==> src/rtl/accu_frame_if.sv <==
// Stream bundle for the frame accumulator: sample input, frame-sum output,
// frame length, abort and progress count.
interface accu_frame_if #(
    parameter int DATA_W = 8,
    parameter int CNT_W  = 5
);
    localparam int SUM_W = DATA_W + CNT_W;

    logic [CNT_W-1:0]  cfg_n;
    logic              clear;
    logic [DATA_W-1:0] in_data;
    logic              in_valid;
    logic              in_ready;
    logic [SUM_W-1:0]  out_data;
    logic              out_valid;
    logic              out_ready;
    logic [CNT_W-1:0]  acc_count;

    modport master (
        output cfg_n, clear, in_data, in_valid, out_ready,
        input  in_ready, out_data, out_valid, acc_count
    );

    modport slave (
        input  cfg_n, clear, in_data, in_valid, out_ready,
        output in_ready, out_data, out_valid, acc_count
    );
endinterface

==> src/rtl/accu_frame.sv <==
// Programmable-length frame accumulator: sums 1..MAX_N beats into a full-width
// result held in an output register with valid/ready handoff.
module accu_frame #(
    parameter int DATA_W = 8,
    parameter int MAX_N  = 16,
    parameter bit SIGNED = 1'b0
) (
    input  logic         clk,
    input  logic         rst_n,
    accu_frame_if.slave  bus
);
    localparam int CNT_W = $clog2(MAX_N + 1);
    localparam int SUM_W = DATA_W + CNT_W;
    localparam logic [CNT_W-1:0] MAX_LEN = CNT_W'(MAX_N);

    // Widen a sample to the result width; the fill bit is the sample MSB only in signed mode.
    function automatic logic signed [SUM_W-1:0] ext(input logic [DATA_W-1:0] d);
        logic fill;
        fill = SIGNED & d[DATA_W-1];
        return {{CNT_W{fill}}, d};
    endfunction

    logic [CNT_W-1:0]        r_count_p0;
    logic [CNT_W-1:0]        r_len_p0;
    logic signed [SUM_W-1:0] r_sum_p0;
    logic signed [SUM_W-1:0] r_out_data_p1;
    logic                    r_vld_p1;

    logic [CNT_W-1:0]        w_cfg_eff;
    logic [CNT_W-1:0]        w_n_eff;
    logic                    w_last;
    logic                    w_in_ready;
    logic                    w_accept;
    logic                    w_out_take;
    logic signed [SUM_W-1:0] w_sum_next;

    assign w_cfg_eff  = (bus.cfg_n == '0 || bus.cfg_n > MAX_LEN) ? MAX_LEN : bus.cfg_n;
    // The first beat of a frame must see the length it is about to latch.
    assign w_n_eff    = (r_count_p0 == '0) ? w_cfg_eff : r_len_p0;
    assign w_last     = (r_count_p0 + CNT_W'(1)) == w_n_eff;
    assign w_out_take = r_vld_p1 && bus.out_ready;
    assign w_in_ready = !bus.clear && !(r_vld_p1 && !bus.out_ready && w_last);
    assign w_accept   = bus.in_valid && w_in_ready;
    assign w_sum_next = r_sum_p0 + ext(bus.in_data);

    // Stage p0: running count/sum of the partial frame
    always_ff @(posedge clk or negedge rst_n) begin
        if (!rst_n) begin
            r_count_p0 <= '0;
            r_len_p0   <= '0;
            r_sum_p0   <= '0;
        end else if (bus.clear) begin
            r_count_p0 <= '0;
            r_sum_p0   <= '0;
        end else if (w_accept) begin
            if (r_count_p0 == '0) begin
                r_len_p0 <= w_cfg_eff;
            end
            if (w_last) begin
                r_count_p0 <= '0;
                r_sum_p0   <= '0;
            end else begin
                r_count_p0 <= r_count_p0 + CNT_W'(1);
                r_sum_p0   <= w_sum_next;
            end
        end
    end

    // Stage p1: result register, reloaded in the same edge it is consumed
    always_ff @(posedge clk or negedge rst_n) begin
        if (!rst_n) begin
            r_out_data_p1 <= '0;
            r_vld_p1      <= 1'b0;
        end else if (w_accept && w_last) begin
            r_out_data_p1 <= w_sum_next;
            r_vld_p1      <= 1'b1;
        end else if (w_out_take) begin
            r_vld_p1      <= 1'b0;
        end
    end

    assign bus.in_ready  = w_in_ready;
    assign bus.out_data  = r_out_data_p1;
    assign bus.out_valid = r_vld_p1;
    assign bus.acc_count = r_count_p0;
endmodule

==> src/flat_wrapper.sv <==
// flat-port wrapper written by rule: the top's interface ports become plain ports
module accu_frame_flat 
#(
    parameter int DATA_W = 8,
    parameter int MAX_N  = 16,
    parameter bit SIGNED = 1'b0
)
  (clk, rst_n, bus_cfg_n, bus_clear, bus_in_data, bus_in_valid, bus_out_ready, bus_in_ready, bus_out_data, bus_out_valid, bus_acc_count);
  accu_frame_if #(.DATA_W(DATA_W), .CNT_W((5))) bus_i ();
  input  logic clk;
  input  logic rst_n;
  input wire logic [$bits(bus_i.cfg_n)-1:0] bus_cfg_n;
  input wire logic [$bits(bus_i.clear)-1:0] bus_clear;
  input wire logic [$bits(bus_i.in_data)-1:0] bus_in_data;
  input wire logic [$bits(bus_i.in_valid)-1:0] bus_in_valid;
  input wire logic [$bits(bus_i.out_ready)-1:0] bus_out_ready;
  output wire logic [$bits(bus_i.in_ready)-1:0] bus_in_ready;
  output wire logic [$bits(bus_i.out_data)-1:0] bus_out_data;
  output wire logic [$bits(bus_i.out_valid)-1:0] bus_out_valid;
  output wire logic [$bits(bus_i.acc_count)-1:0] bus_acc_count;
  assign bus_i.cfg_n = bus_cfg_n;
  assign bus_i.clear = bus_clear;
  assign bus_i.in_data = bus_in_data;
  assign bus_i.in_valid = bus_in_valid;
  assign bus_i.out_ready = bus_out_ready;
  assign bus_in_ready = bus_i.in_ready;
  assign bus_out_data = bus_i.out_data;
  assign bus_out_valid = bus_i.out_valid;
  assign bus_acc_count = bus_i.acc_count;
  accu_frame #(.DATA_W(DATA_W), .MAX_N(MAX_N), .SIGNED(SIGNED)) u_core (.clk(clk), .rst_n(rst_n), .bus(bus_i));
endmodule
==> config.mk <==
export PLATFORM = asap7
export DESIGN_NAME = accu_frame_flat
export DESIGN_NICKNAME = d
export VERILOG_FILES = /design/src/rtl/accu_frame_if.sv /design/src/rtl/accu_frame.sv /design/src/flat_wrapper.sv
export SDC_FILE = /design/constraint.sdc
export NUM_CORES = 1
export LEC_CHECK = 0
export ABC_AREA = 0
export BUFFER_PORTS_ARGS = -buffer_cell BUFx2_ASAP7_75t_R
export CAP_MARGIN = 10
export CORE_MARGIN = 0.5
export CORE_UTILIZATION = 30
export CORNER = TC
export CTS_BUF_LIST = BUFx16f_ASAP7_75t_R
export CTS_CLUSTER_SIZE = 14
export DETAILED_ROUTE_END_ITERATION = 8
export PLACE_DENSITY_LB_ADDON = 0.2
export SLEW_MARGIN = 20
export SYNTH_ARGS = -nofsm -noshare
export SYNTH_HDL_FRONTEND = slang
export SYNTH_SLANG_ARGS = --single-unit
==> constraint.sdc <==
# times in ps, capacitances in fF
create_clock -name clk -period 340 [get_ports clk]
set_input_delay 68 -clock clk [delete_from_list [all_inputs] [get_ports clk]]
set_output_delay 68 -clock clk [all_outputs]
set_load 5 [all_outputs]
==> qor.csv, run 1 <==
stage;metric;value;unit
place;GP Congestion;0.5119;
detailed_routing;Initial DRC Count;41;
place;PortBufs;37;
run_status;failing checks;setup timing;
worst_setup_path;R2R Path End;u_core.r_sum_p0[7];
logic_synthesis;Yosys reg bits;37;
cells_and_area;layout cell share with drive strength beyond 1;39.30;%
logic_synthesis;Synth top area share;35.86;%
floorplan;FP Rows;42;
clock_tree;CTS tree;done;
floorplan;Top Ports;38;
detailed_routing;vias;3031;
power_and_ir_drop;Int Power;0.3857;mW
logic_synthesis;most frequent cell after synthesis;INVx1;
timing;period utilisation layout;118.0;%
power_and_ir_drop;NetSw;0.2260;mW
timing;max_slew headroom;44.35;%
cells_and_area;Layout Utilization;39.80;%
timing;max-slew violation count;0;
logic_synthesis;Syn Area/Cell;0.1354;um^2
grt;grt total ovfl;0;
worst_setup_path;CP required;272;ps
place;Detail Placement HPWL;635.2;um
grt;vias in the first global route;2894;
clock_tree;clock slew at reported path FFs;11;ps
cells_and_area;Design Area, Final;51.18;um^2
cells_and_area;synthesis-to-layout area growth;30.82;%
detailed_routing;Vias/cell;6.237;
grt;global-route wire length before repair;1397;um
grt;grt M2 use;17.33;%
timing;Worst-Margin Slew;178.1;ps
grt;GRT M4 Usage;1.633;%
floorplan;die width;12.42;um
power_and_ir_drop;sequential share of power;27.7;%
logic_synthesis;library cells used by synthesis;33;
power_and_ir_drop;Sw Ratio;36.94;%
clock_tree;htree depth;2;
place;Placed Instance Area;48.32;um^2
logic_synthesis;largest family of logic cells by synthesized area;simple AND/OR/NAND/NOR gates;
power_and_ir_drop;Max VDD drop;4.152;mV
clock_tree;Clock Latency Late Sink;41;ps
clock_tree;CTS sink cnt;37;
detailed_routing;Remaining DRCs;0;
logic_synthesis;ys flop type;DFFASRHQNx1;
grt;pin count of the biggest net entering global routing;38;
floorplan;die height;12.42;um
logic_synthesis;Post-Syn Area;39.12;um^2
grt;GR Util M3;14.80;%
clock_tree;Num CTS Buffers;5;
timing;final setup vio count;36;
clock_tree;Clock Path Buffers;2;
floorplan;Initial Util;30.42;%
logic_synthesis;simple logic cell fraction of the synthesized area;22.70;%
logic_synthesis;Post-synth top cells;INVx1 (44), DFFASRHQNx1 (37), AND3x1 (24), NOR2x1 (22);
logic_synthesis;post-synthesis sequential area ratio;35.86;%
cells_and_area;filler instances;676;
cells_and_area;nets;423;
worst_setup_path;Setup Crit Path Kind;reg2out;
timing;post-route setup slack;-61.31;ps
timing;fmax;2492;MHz
power_and_ir_drop;P per Cell Area;11950;nW/um^2
detailed_routing;antenna viol nets, final;0;
power_and_ir_drop;Clock Power Share;25.5;%
detailed_routing;Total Routed Length;863;um
worst_setup_path;CP max FO;3;
timing;setup_tns;-963.6;ps
worst_setup_path;Critical Path AT;333;ps
floorplan;Placeable Area;128.6;um^2
logic_synthesis;synthesized netlist cell count;289;
worst_hold_path;Hold WC Path Type;in2async;
timing;Period minus WS final;401.3;ps
run_status;run status;finished, violations left;
logic_synthesis;Compound-Gate Fraction of Synth Area;21.28;%
worst_setup_path;RR Startpoint;u_core.bus.acc_count[2];
timing;final hold vios;0;
logic_synthesis;xor and xnor area share after synthesis;7.380;%
cells_and_area;ANT cells;0;
power_and_ir_drop;P_leak;42.55;nW
logic_synthesis;asr flop ratio synth;100.0;%
logic_synthesis;YS warnings;1;
worst_setup_path;cells on worst reg2reg path;10;
logic_synthesis;Yosys top cell by area;DFFASRHQNx1;
logic_synthesis;largest cells by area after synthesis;DFFASRHQNx1 (36%), XNOR2x2 (6.1%), AND3x1 (5.4%);
place;pre-CTS setup slack;-35.56;ps
worst_setup_path;reg2reg setup slack;-38;ps
grt;busiest grt layer;M2;
power_and_ir_drop;combinational share of power;46.8;%
detailed_routing;DRT Pass-1 Iters;2;
timing;RSZ-0062 raised after global routing;yes;
flow_run;MaxCap Viol Count;0;
floorplan;area of the die;154.2;um^2
detailed_routing;routed wire length per instance;1.776;um
worst_setup_path;Startpoint Class;register;
logic_synthesis;Adder-Cell Fraction of Synth Area;3.056;%
timing;skew final;3.018;ps
clock_tree;CTS Root Cell;BUFx16f;
grt;GRT Resource Usage Total;7.250;%
worst_setup_path;Critical Path Sink Type;output pin;
## power groups by stage
stage / Combinational [mW] / Sequential, mW / Clock, mW
finish: 0.286 / 0.169 / 0.156
global route: 0.300 / 0.172 / 0.162
CTS: 0.292 / 0.170 / 0.158
detailed placement: 0.278 / 0.172 / 0
global placement: 0.276 / 0.171 / 0
floorplan: 0.210 / 0.169 / 0
## cell usage in the layout (no fill, tap or decap), types with 2 or more instances in the layout
master and n:
AO21x2 2, AOI211x1 2, OAI22x1 5, OA211x2 3, BUFx2 36, MAJx2 6, FAx1 2, AO21x1 14
INVx1 44, NOR3x1 2, AND2x4 2, OR3x1 13, BUFx6f 10, AO221x1 11, AND2x2 8, NAND2x1 3
OR2x2 3, AND4x1 4, BUFx16f 5, NOR2x1 21, OAI21x1 12, AOI21x1 4, OA21x2 14, XNOR2x2 15
NAND2x2 3, AO32x1 3, BUFx3 42, XOR2x2 3, DFFASRHQNx1 37, OR4x1 7, AND5x2 2, AND3x1 23
TIEHIx1 37
## cells by family (layout without fill, tap and decap cells)
group,count (synthesis),in the layout
and+or+nand+nor,92,93
other,1,37
AOI/OAI and AO/OA,71,71
adders and majority gates,8,8
buffers and inverters,62,138
DFF,37,37
xor gates and xnor gates,18,18
## worst max-delay path, stage by stage (launching register included)
cell         delay [ps]
DFFASRHQNx1          65
BUFx3                28
OR4x1                40
XNOR2x2              32
OR3x1                29
OA211x2              38
AND2x4               22
AOI21x1              11
BUFx3                28
## flip-flops by register name (all words and copies together), names as in the netlist
signal / cells
u_core.bus.out_data: 13
u_core.bus.acc_count: 5
u_core.r_len_p0: 5
u_core.r_sum_p0: 13
u_core.bus.out_valid: 1
## how the worst max path moves through the flow
stage	from	to	slack, ps	cells past startpoint
3_5_place_dp	bus_in_data[0]	u_core.r_sum_p0[7]	-36	11
5_1_grt	u_core.bus.acc_count[2]	bus_in_ready	-70	8
2_1_floorplan	u_core.r_sum_p0[0]	u_core.r_sum_p0[7]	-32	11
6_report	u_core.bus.acc_count[2]	bus_in_ready	-61	8
4_1_cts	u_core.bus.acc_count[2]	bus_in_ready	-61	8
3_3_place_gp	bus_in_data[0]	u_core.r_sum_p0[7]	-33	11
## per-layer routing
metal	up-vias	routed length [um]
M1	1172	-
M2	1732	375
M3	104	428
M4	23	44
M5	0	15
M6	0	0
M7	-	0
## through the flow
step | hold WS (ps) | cells | total power [mW]
floorplan | 46.84 | 325 | 0.3792
global placement | 58.42 | 472 | 0.4475
detailed placement | 58.86 | 472 | 0.4491
CTS | 58.74 | 487 | 0.6193
global route | 61.11 | 486 | 0.6348
finish | 57.19 | 486 | 0.6117
## layout make-up
class	count	area [um^2]	share of cell area (%)
clock buffer	5	1.604	3.134
inverter	44	1.925	3.761
sequential	37	14.03	27.41
tap	84	2.449	4.786
tie	37	1.618	3.162
multi-input combinational	190	21.74	42.48
clock inverter	1	0.05832	0.1140
timing repair buffer	88	7.757	15.16
## repair_timing
item,in CTS,in global routing
setup buffers,8,0
endpoints found under the setup margin,34,37
gates resized for setup,13,0
gates cloned,1,0
hold buffers,0,0
pin swaps,13,6
No activity file was read; power rests on OpenSTA's default activity.
==> run 2, diff against run 1 <==
- PLACE_DENSITY: not set -> 0.51
- PLACE_DENSITY_LB_ADDON: 0.2 -> not set
==> qor.csv, run 2 (synthesis results as in run 1) <==
stage;metric;value;unit
run_status;run status;finished, violations left;
run_status;failing checks;setup timing;
timing;fmax;2499;MHz
place;GP Congestion;0.5109;
clock_tree;Clock Latency Late Sink;41;ps
clock_tree;Num CTS Buffers;5;
cells_and_area;synthesis-to-layout area growth;35.52;%
cells_and_area;filler instances;672;
timing;Worst-Margin Slew;174.0;ps
floorplan;die width;12.42;um
detailed_routing;M4 Wirelength;57;um
timing;max_slew headroom;45.64;%
timing;max-slew violation count;0;
clock_tree;htree depth;2;
floorplan;die height;12.42;um
cells_and_area;Cell Count, Final, Fillers Out;497;
detailed_routing;antenna viol nets, final;0;
floorplan;FP Rows;42;
place;Detail Placement HPWL;626.4;um
cells_and_area;commonest non-fill, non-tap cells in the layout;BUFx3 (45), INVx1 (44), DFFASRHQNx1 (37), TIEHIx1 (37), BUFx2 (36);
power_and_ir_drop;overall power;0.6385;mW
timing;final hold vios;0;
power_and_ir_drop;Max VDD drop;3.951;mV
flow_run;MaxCap Viol Count;0;
detailed_routing;Vias/cell;6.258;
clock_tree;cts hold-fix bufs;0;
worst_hold_path;Hold WC Path Type;reg2reg;
timing;final setup vio count;38;
floorplan;Initial Util;30.42;%
clock_tree;CTS sink cnt;37;
timing;period utilisation layout;117.7;%
cells_and_area;multi-input logic area;22.10;um^2
floorplan;Top Ports;38;
power_and_ir_drop;P per Cell Area;12040;nW/um^2
timing;skew final;2.892;ps
worst_setup_path;CP required;272;ps
grt;pin count of the biggest net entering global routing;38;
clock_tree;clock slew at reported path FFs;11;ps
detailed_routing;WL M3;442;um
timing;Period minus WS final;400.2;ps
detailed_routing;vias;3110;
place;PortBufs;37;
worst_setup_path;Startpoint Class;register;
cells_and_area;layout cell share with drive strength beyond 1;41.40;%
grt;GRT Resource Usage Total;7.553;%
detailed_routing;Remaining DRCs;0;
cells_and_area;FF/Latch Area;14.03;um^2
worst_setup_path;Setup Crit Path Kind;reg2out;
cells_and_area;ANT cells;0;
detailed_routing;Initial DRC Count;69;
detailed_routing;Total Routed Length;891;um
grt;grt total ovfl;0;
cells_and_area;nets;432;
power_and_ir_drop;P_leak;46.21;nW
detailed_routing;routed wire length per instance;1.793;um
worst_setup_path;Critical Path Sink Type;output pin;
timing;RSZ-0062 raised after global routing;yes;
clock_tree;CTS Root Cell;BUFx16f;
clock_tree;Clock Path Buffers;2;
timing;post-route setup slack;-60.17;ps
detailed_routing;M2 wire length;374;um
grt;global-route wire length before repair;1435;um
detailed_routing;DRT Pass-1 Iters;3;
clock_tree;CTS tree;done;
floorplan;Placeable Area;128.6;um^2
cells_and_area;commonest non-fill, non-tap cell in the layout;BUFx3;
worst_setup_path;Critical Path AT;332;ps
grt;vias in the first global route;2951;
place;placed cells;472;
floorplan;area of the die;154.2;um^2
worst_setup_path;CP max FO;6;
## run 2: cell types whose count changed in the layout (fill, tap and decap cells not counted)
cell / previous run / this run
BUFx12f: 0 / 3
BUFx3: 42 / 45
AND3x1: 23 / 22
AND3x2: 0 / 1
AND5x2: 2 / 3
BUFx4f: 0 / 1
BUFx6f: 10 / 11
INVx3: 0 / 1
INVx4: 0 / 1
NOR2x1: 21 / 20
NOR2x2: 1 / 2
## run 2: what timing repair did
item / CTS / global route
setup buffers: 15 / 2
setup endpoints to repair: 37 / 38
cloned: 3 / 0
gates resized for setup: 24 / 3
pin swaps: 6 / 4
hold endpoints to repair: 0 / 0
## run 2: worst max-delay path, cell delays in order, from the launching register on
cell and delay [ps]:
DFFASRHQNx1 59, BUFx3 24, AND5x2 51, AND3x1 32, OR3x1 20, AND5x2 43, AND2x4 22, AOI21x1 10
BUFx3 28
## run 2: routing by layer
| metal | share of wire [%] | global-route usage (%) | up-vias |
|---|---|---|---|
| M6 | 0 | 0 | 0 |
| M4 | 6.4 | 2.502 | 25 |
| M3 | 50 | 14.97 | 136 |
| M1 | - | - | 1196 |
| M5 | 1.9 | 1.573 | 0 |
| M2 | 42 | 17.85 | 1753 |
| M7 | 0 | 0 | - |
## run 2: final cells by class
cell class / instances / share of cell area (%)
Timing Repair Buffer: 96 / 17.11
Clock inverter: 3 / 0.4125
Tap cell: 84 / 4.620
Multi-Input combinational cell: 191 / 41.69
Sequential cell: 37 / 26.46
Inverter: 44 / 3.630
Tie cell: 37 / 3.053
Clock buffer: 5 / 3.025
## run 2: through the flow
stage / setup TNS, ps / hold WS [ps] / setup slack [ps] / utilization, % / area (um^2)
6_report: -1314 / 57.91 / -60.17 / 41.22 / 53.01
5_1_grt: -1613 / 61.31 / -68.87 / 41.22 / 53.01
4_1_cts: -1518 / 58.59 / -64.37 / 41.29 / 53.10
3_5_place_dp: -855.1 / 58.77 / -36.40 / 37.66 / 48.43
3_3_place_gp: -750.5 / 58.03 / -33.50 / 37.66 / 48.43
2_1_floorplan: -102.6 / 46.84 / -31.68 / - / 40.93
## run 2: power by group
group          switching [mW]  internal (mW)  total, mW
Sequential             0.0216          0.148      0.170
Combinational           0.155          0.148      0.304
Clock                  0.0605          0.105      0.165
## run 2: path summary, 6_finish.rpt
check	from	end	slack, ps	cells after the start
setup reg to reg	u_core.bus.acc_count[2]	u_core.r_sum_p0[7]	-46	11
max in group asynchronous	rst_n	u_core.bus.out_data[2]	245	1
setup / recovery	u_core.bus.acc_count[2]	bus_in_ready	-60	8
hold reg to reg	u_core.bus.out_data[6]	u_core.bus.out_data[6]	58	1
hold / removal	u_core.bus.out_data[6]	u_core.bus.out_data[6]	58	1
min in group asynchronous	rst_n	u_core.r_sum_p0[12]	60	1
==> run 3, diff against run 2 <==
==> constraint.sdc (replaced) <==
# times in ps, capacitances in fF
create_clock -name clk -period 340 [get_ports clk]
set_input_delay 34 -clock clk [delete_from_list [all_inputs] [get_ports clk]]
set_output_delay 34 -clock clk [all_outputs]
set_load 5 [all_outputs]
==> qor.csv, run 3 (synthesis results as in run 1) <==
stage;metric;value;unit
run_status;run status;finished, violations left;
run_status;failing checks;setup timing;
power_and_ir_drop;NetSw;0.2341;mW
power_and_ir_drop;P per Cell Area;12230;nW/um^2
cells_and_area;filler instances;694;
cells_and_area;ANT cells;0;
cells_and_area;nets;415;
cells_and_area;synthesis-to-layout area growth;30.23;%
floorplan;Placeable Area;128.6;um^2
clock_tree;Num CTS Buffers;5;
place;PortBufs;37;
worst_setup_path;critical-path cell list;BUFx3, OR3x1, AO32x1, OAI22x1, AND5x2, AND2x4, AOI21x1, BUFx3;
worst_setup_path;Startpoint Class;register;
timing;final hold vios;0;
worst_setup_path;CP max FO;4;
detailed_routing;antenna viol nets, final;0;
timing;skew final;3.613;ps
cells_and_area;commonest non-fill, non-tap cells in the layout;INVx1 (44), DFFASRHQNx1 (37), TIEHIx1 (37);
grt;pin count of the biggest net entering global routing;38;
detailed_routing;uppermost layer routed;M5;
worst_setup_path;Largest delay share family, worst path;simple AND/OR/NAND/NOR gates;
timing;max_slew headroom;47.70;%
worst_setup_path;Critical Path Sink Type;output pin;
power_and_ir_drop;Max VDD drop;2.932;mV
clock_tree;Clock Path Buffers;2;
place;placed cells;457;
timing;RSZ-0062 raised after global routing;yes;
power_and_ir_drop;Int Power;0.3891;mW
worst_setup_path;slowest CP cell;DFFASRHQNx1;
cells_and_area;commonest non-fill, non-tap cell in the layout;INVx1;
cells_and_area;multi-input logic area;22.12;um^2
worst_setup_path;crit-path max cell delay;75;ps
worst_setup_path;Critical Path AT;338;ps
cells_and_area;Design Area, Final;50.94;um^2
timing;max-slew violation count;0;
timing;final setup vio count;38;
clock_tree;CTS tree;done;
floorplan;area of the die;154.2;um^2
floorplan;die width;12.42;um
detailed_routing;M4 Wirelength;53;um
detailed_routing;Initial DRC Count;44;
clock_tree;CTS Root Cell;BUFx16f;
clock_tree;Clock Latency Late Sink;42;ps
power_and_ir_drop;combinational share of power;45.8;%
detailed_routing;WL M3;427;um
clock_tree;htree depth;2;
floorplan;die height;12.42;um
flow_run;MaxCap Viol Count;0;
detailed_routing;M2 wire length;370;um
grt;global-route wire length before repair;1377;um
floorplan;FP Rows;42;
cells_and_area;Cell Count, Final, Fillers Out;480;
grt;grt total ovfl;0;
timing;Worst-Margin Slew;167.3;ps
timing;setup_tns;-890.6;ps
worst_setup_path;Setup Crit Path Kind;reg2out;
cells_and_area;FF/Latch Area;14.03;um^2
floorplan;Initial Util;30.42;%
detailed_routing;Total Routed Length;867;um
timing;hold_ws;16.37;ps
place;GP Congestion;0.4981;
clock_tree;cts hold-fix bufs;0;
detailed_routing;DRT Pass-1 Iters;3;
timing;Period minus WS final;371.9;ps
power_and_ir_drop;sequential share of power;27.4;%
clock_tree;clock slew at reported path FFs;11;ps
power_and_ir_drop;P_leak;41.81;nW
place;Detail Placement HPWL;606.7;um
timing;period utilisation layout;109.4;%
grt;vias in the first global route;2782;
timing;fmax;2689;MHz
worst_setup_path;Buf/Inv on CP;2;
grt;GRT Resource Usage Total;7.149;%
timing;post-route setup slack;-31.90;ps
place;pre-CTS setup slack;-20.77;ps
detailed_routing;Vias/cell;6.400;
clock_tree;CTS sink cnt;37;
detailed_routing;Remaining DRCs;0;
power_and_ir_drop;Clock Power Share;26.8;%
worst_setup_path;CP required;306;ps
worst_hold_path;Hold WC Path Type;in2reg;
power_and_ir_drop;Sw Ratio;37.56;%
detailed_routing;routed wire length per instance;1.806;um
worst_setup_path;most frequent CP cell;BUFx3;
cells_and_area;layout cell share with drive strength beyond 1;38.38;%
place;Placed Instance Area;46.89;um^2
detailed_routing;vias;3072;
floorplan;Top Ports;38;
[run 3: per-stage QoR]
stage                     utilization, %  total power [mW]
after floorplan                        -            0.3792
after global placement             36.46            0.4373
after detailed placement           36.46            0.4380
after CTS                          39.22            0.6203
after global routing               39.61            0.6456
final                              39.61            0.6233
[run 3: worst reg2reg max path: stages, from the launching register on]
cell and delay, ps:
DFFASRHQNx1 75, BUFx3 31, OR3x1 37, AO32x1 37
OAI22x1 17, AND5x2 38, AND2x4 23, BUFx6f 26
BUFx12f 25, AND3x1 25, AO221x1 20
[run 3: path summary, 6_finish.rpt]
| check | startpoint | end | slack [ps] | cells past startpoint |
|---|---|---|---|---|
| setup / recovery | u_core.bus.acc_count[2] | bus_in_ready | -32 | 8 |
| hold / removal | bus_cfg_n[0] | u_core.r_len_p0[0] | 16 | 3 |
| setup reg to reg | u_core.bus.acc_count[2] | u_core.r_sum_p0[3] | -30 | 10 |
| hold reg to reg | u_core.bus.out_data[6] | u_core.bus.out_data[6] | 58 | 1 |
| max in group asynchronous | rst_n | u_core.bus.out_data[12] | 281 | 1 |
| min in group asynchronous | rst_n | u_core.bus.out_data[4] | 21 | 1 |
[run 3: repair_timing]
| action | 4_1_cts | 5_1_grt |
|---|---|---|
| gates resized for setup | 9 | 4 |
| gates cloned | 2 | 1 |
| hold endpoints to repair | 0 | 0 |
| setup endpoints to repair | 37 | 38 |
| pin swaps | 8 | 3 |
| setup buffers | 10 | 2 |
[run 3: layout make-up]
cell class / count / share of cell area [%]
Multi-Input combinational cell: 192 / 43.42
Tie cell: 37 / 3.177
Clock buffer: 5 / 3.148
Timing Repair Buffer: 78 / 13.62
Clock inverter: 3 / 0.5152
Sequential cell: 37 / 27.53
Tap cell: 84 / 4.808
Inverter: 44 / 3.778
[run 3: power by group through the flow]
stage	registers, mW	logic, mW	clock network (mW)
2_1_floorplan	0.169	0.211	0
3_5_place_dp	0.173	0.265	0
5_1_grt	0.174	0.299	0.173
6_report	0.171	0.285	0.167
4_1_cts	0.172	0.280	0.168
3_3_place_gp	0.173	0.264	0
[run 3: per-layer routing]
layer	track usage (%)	up-vias
M7	0	-
M6	0	0
M5	1.407	0
M4	1.607	25
M3	14.11	150
M2	17.75	1734
M1	-	1163
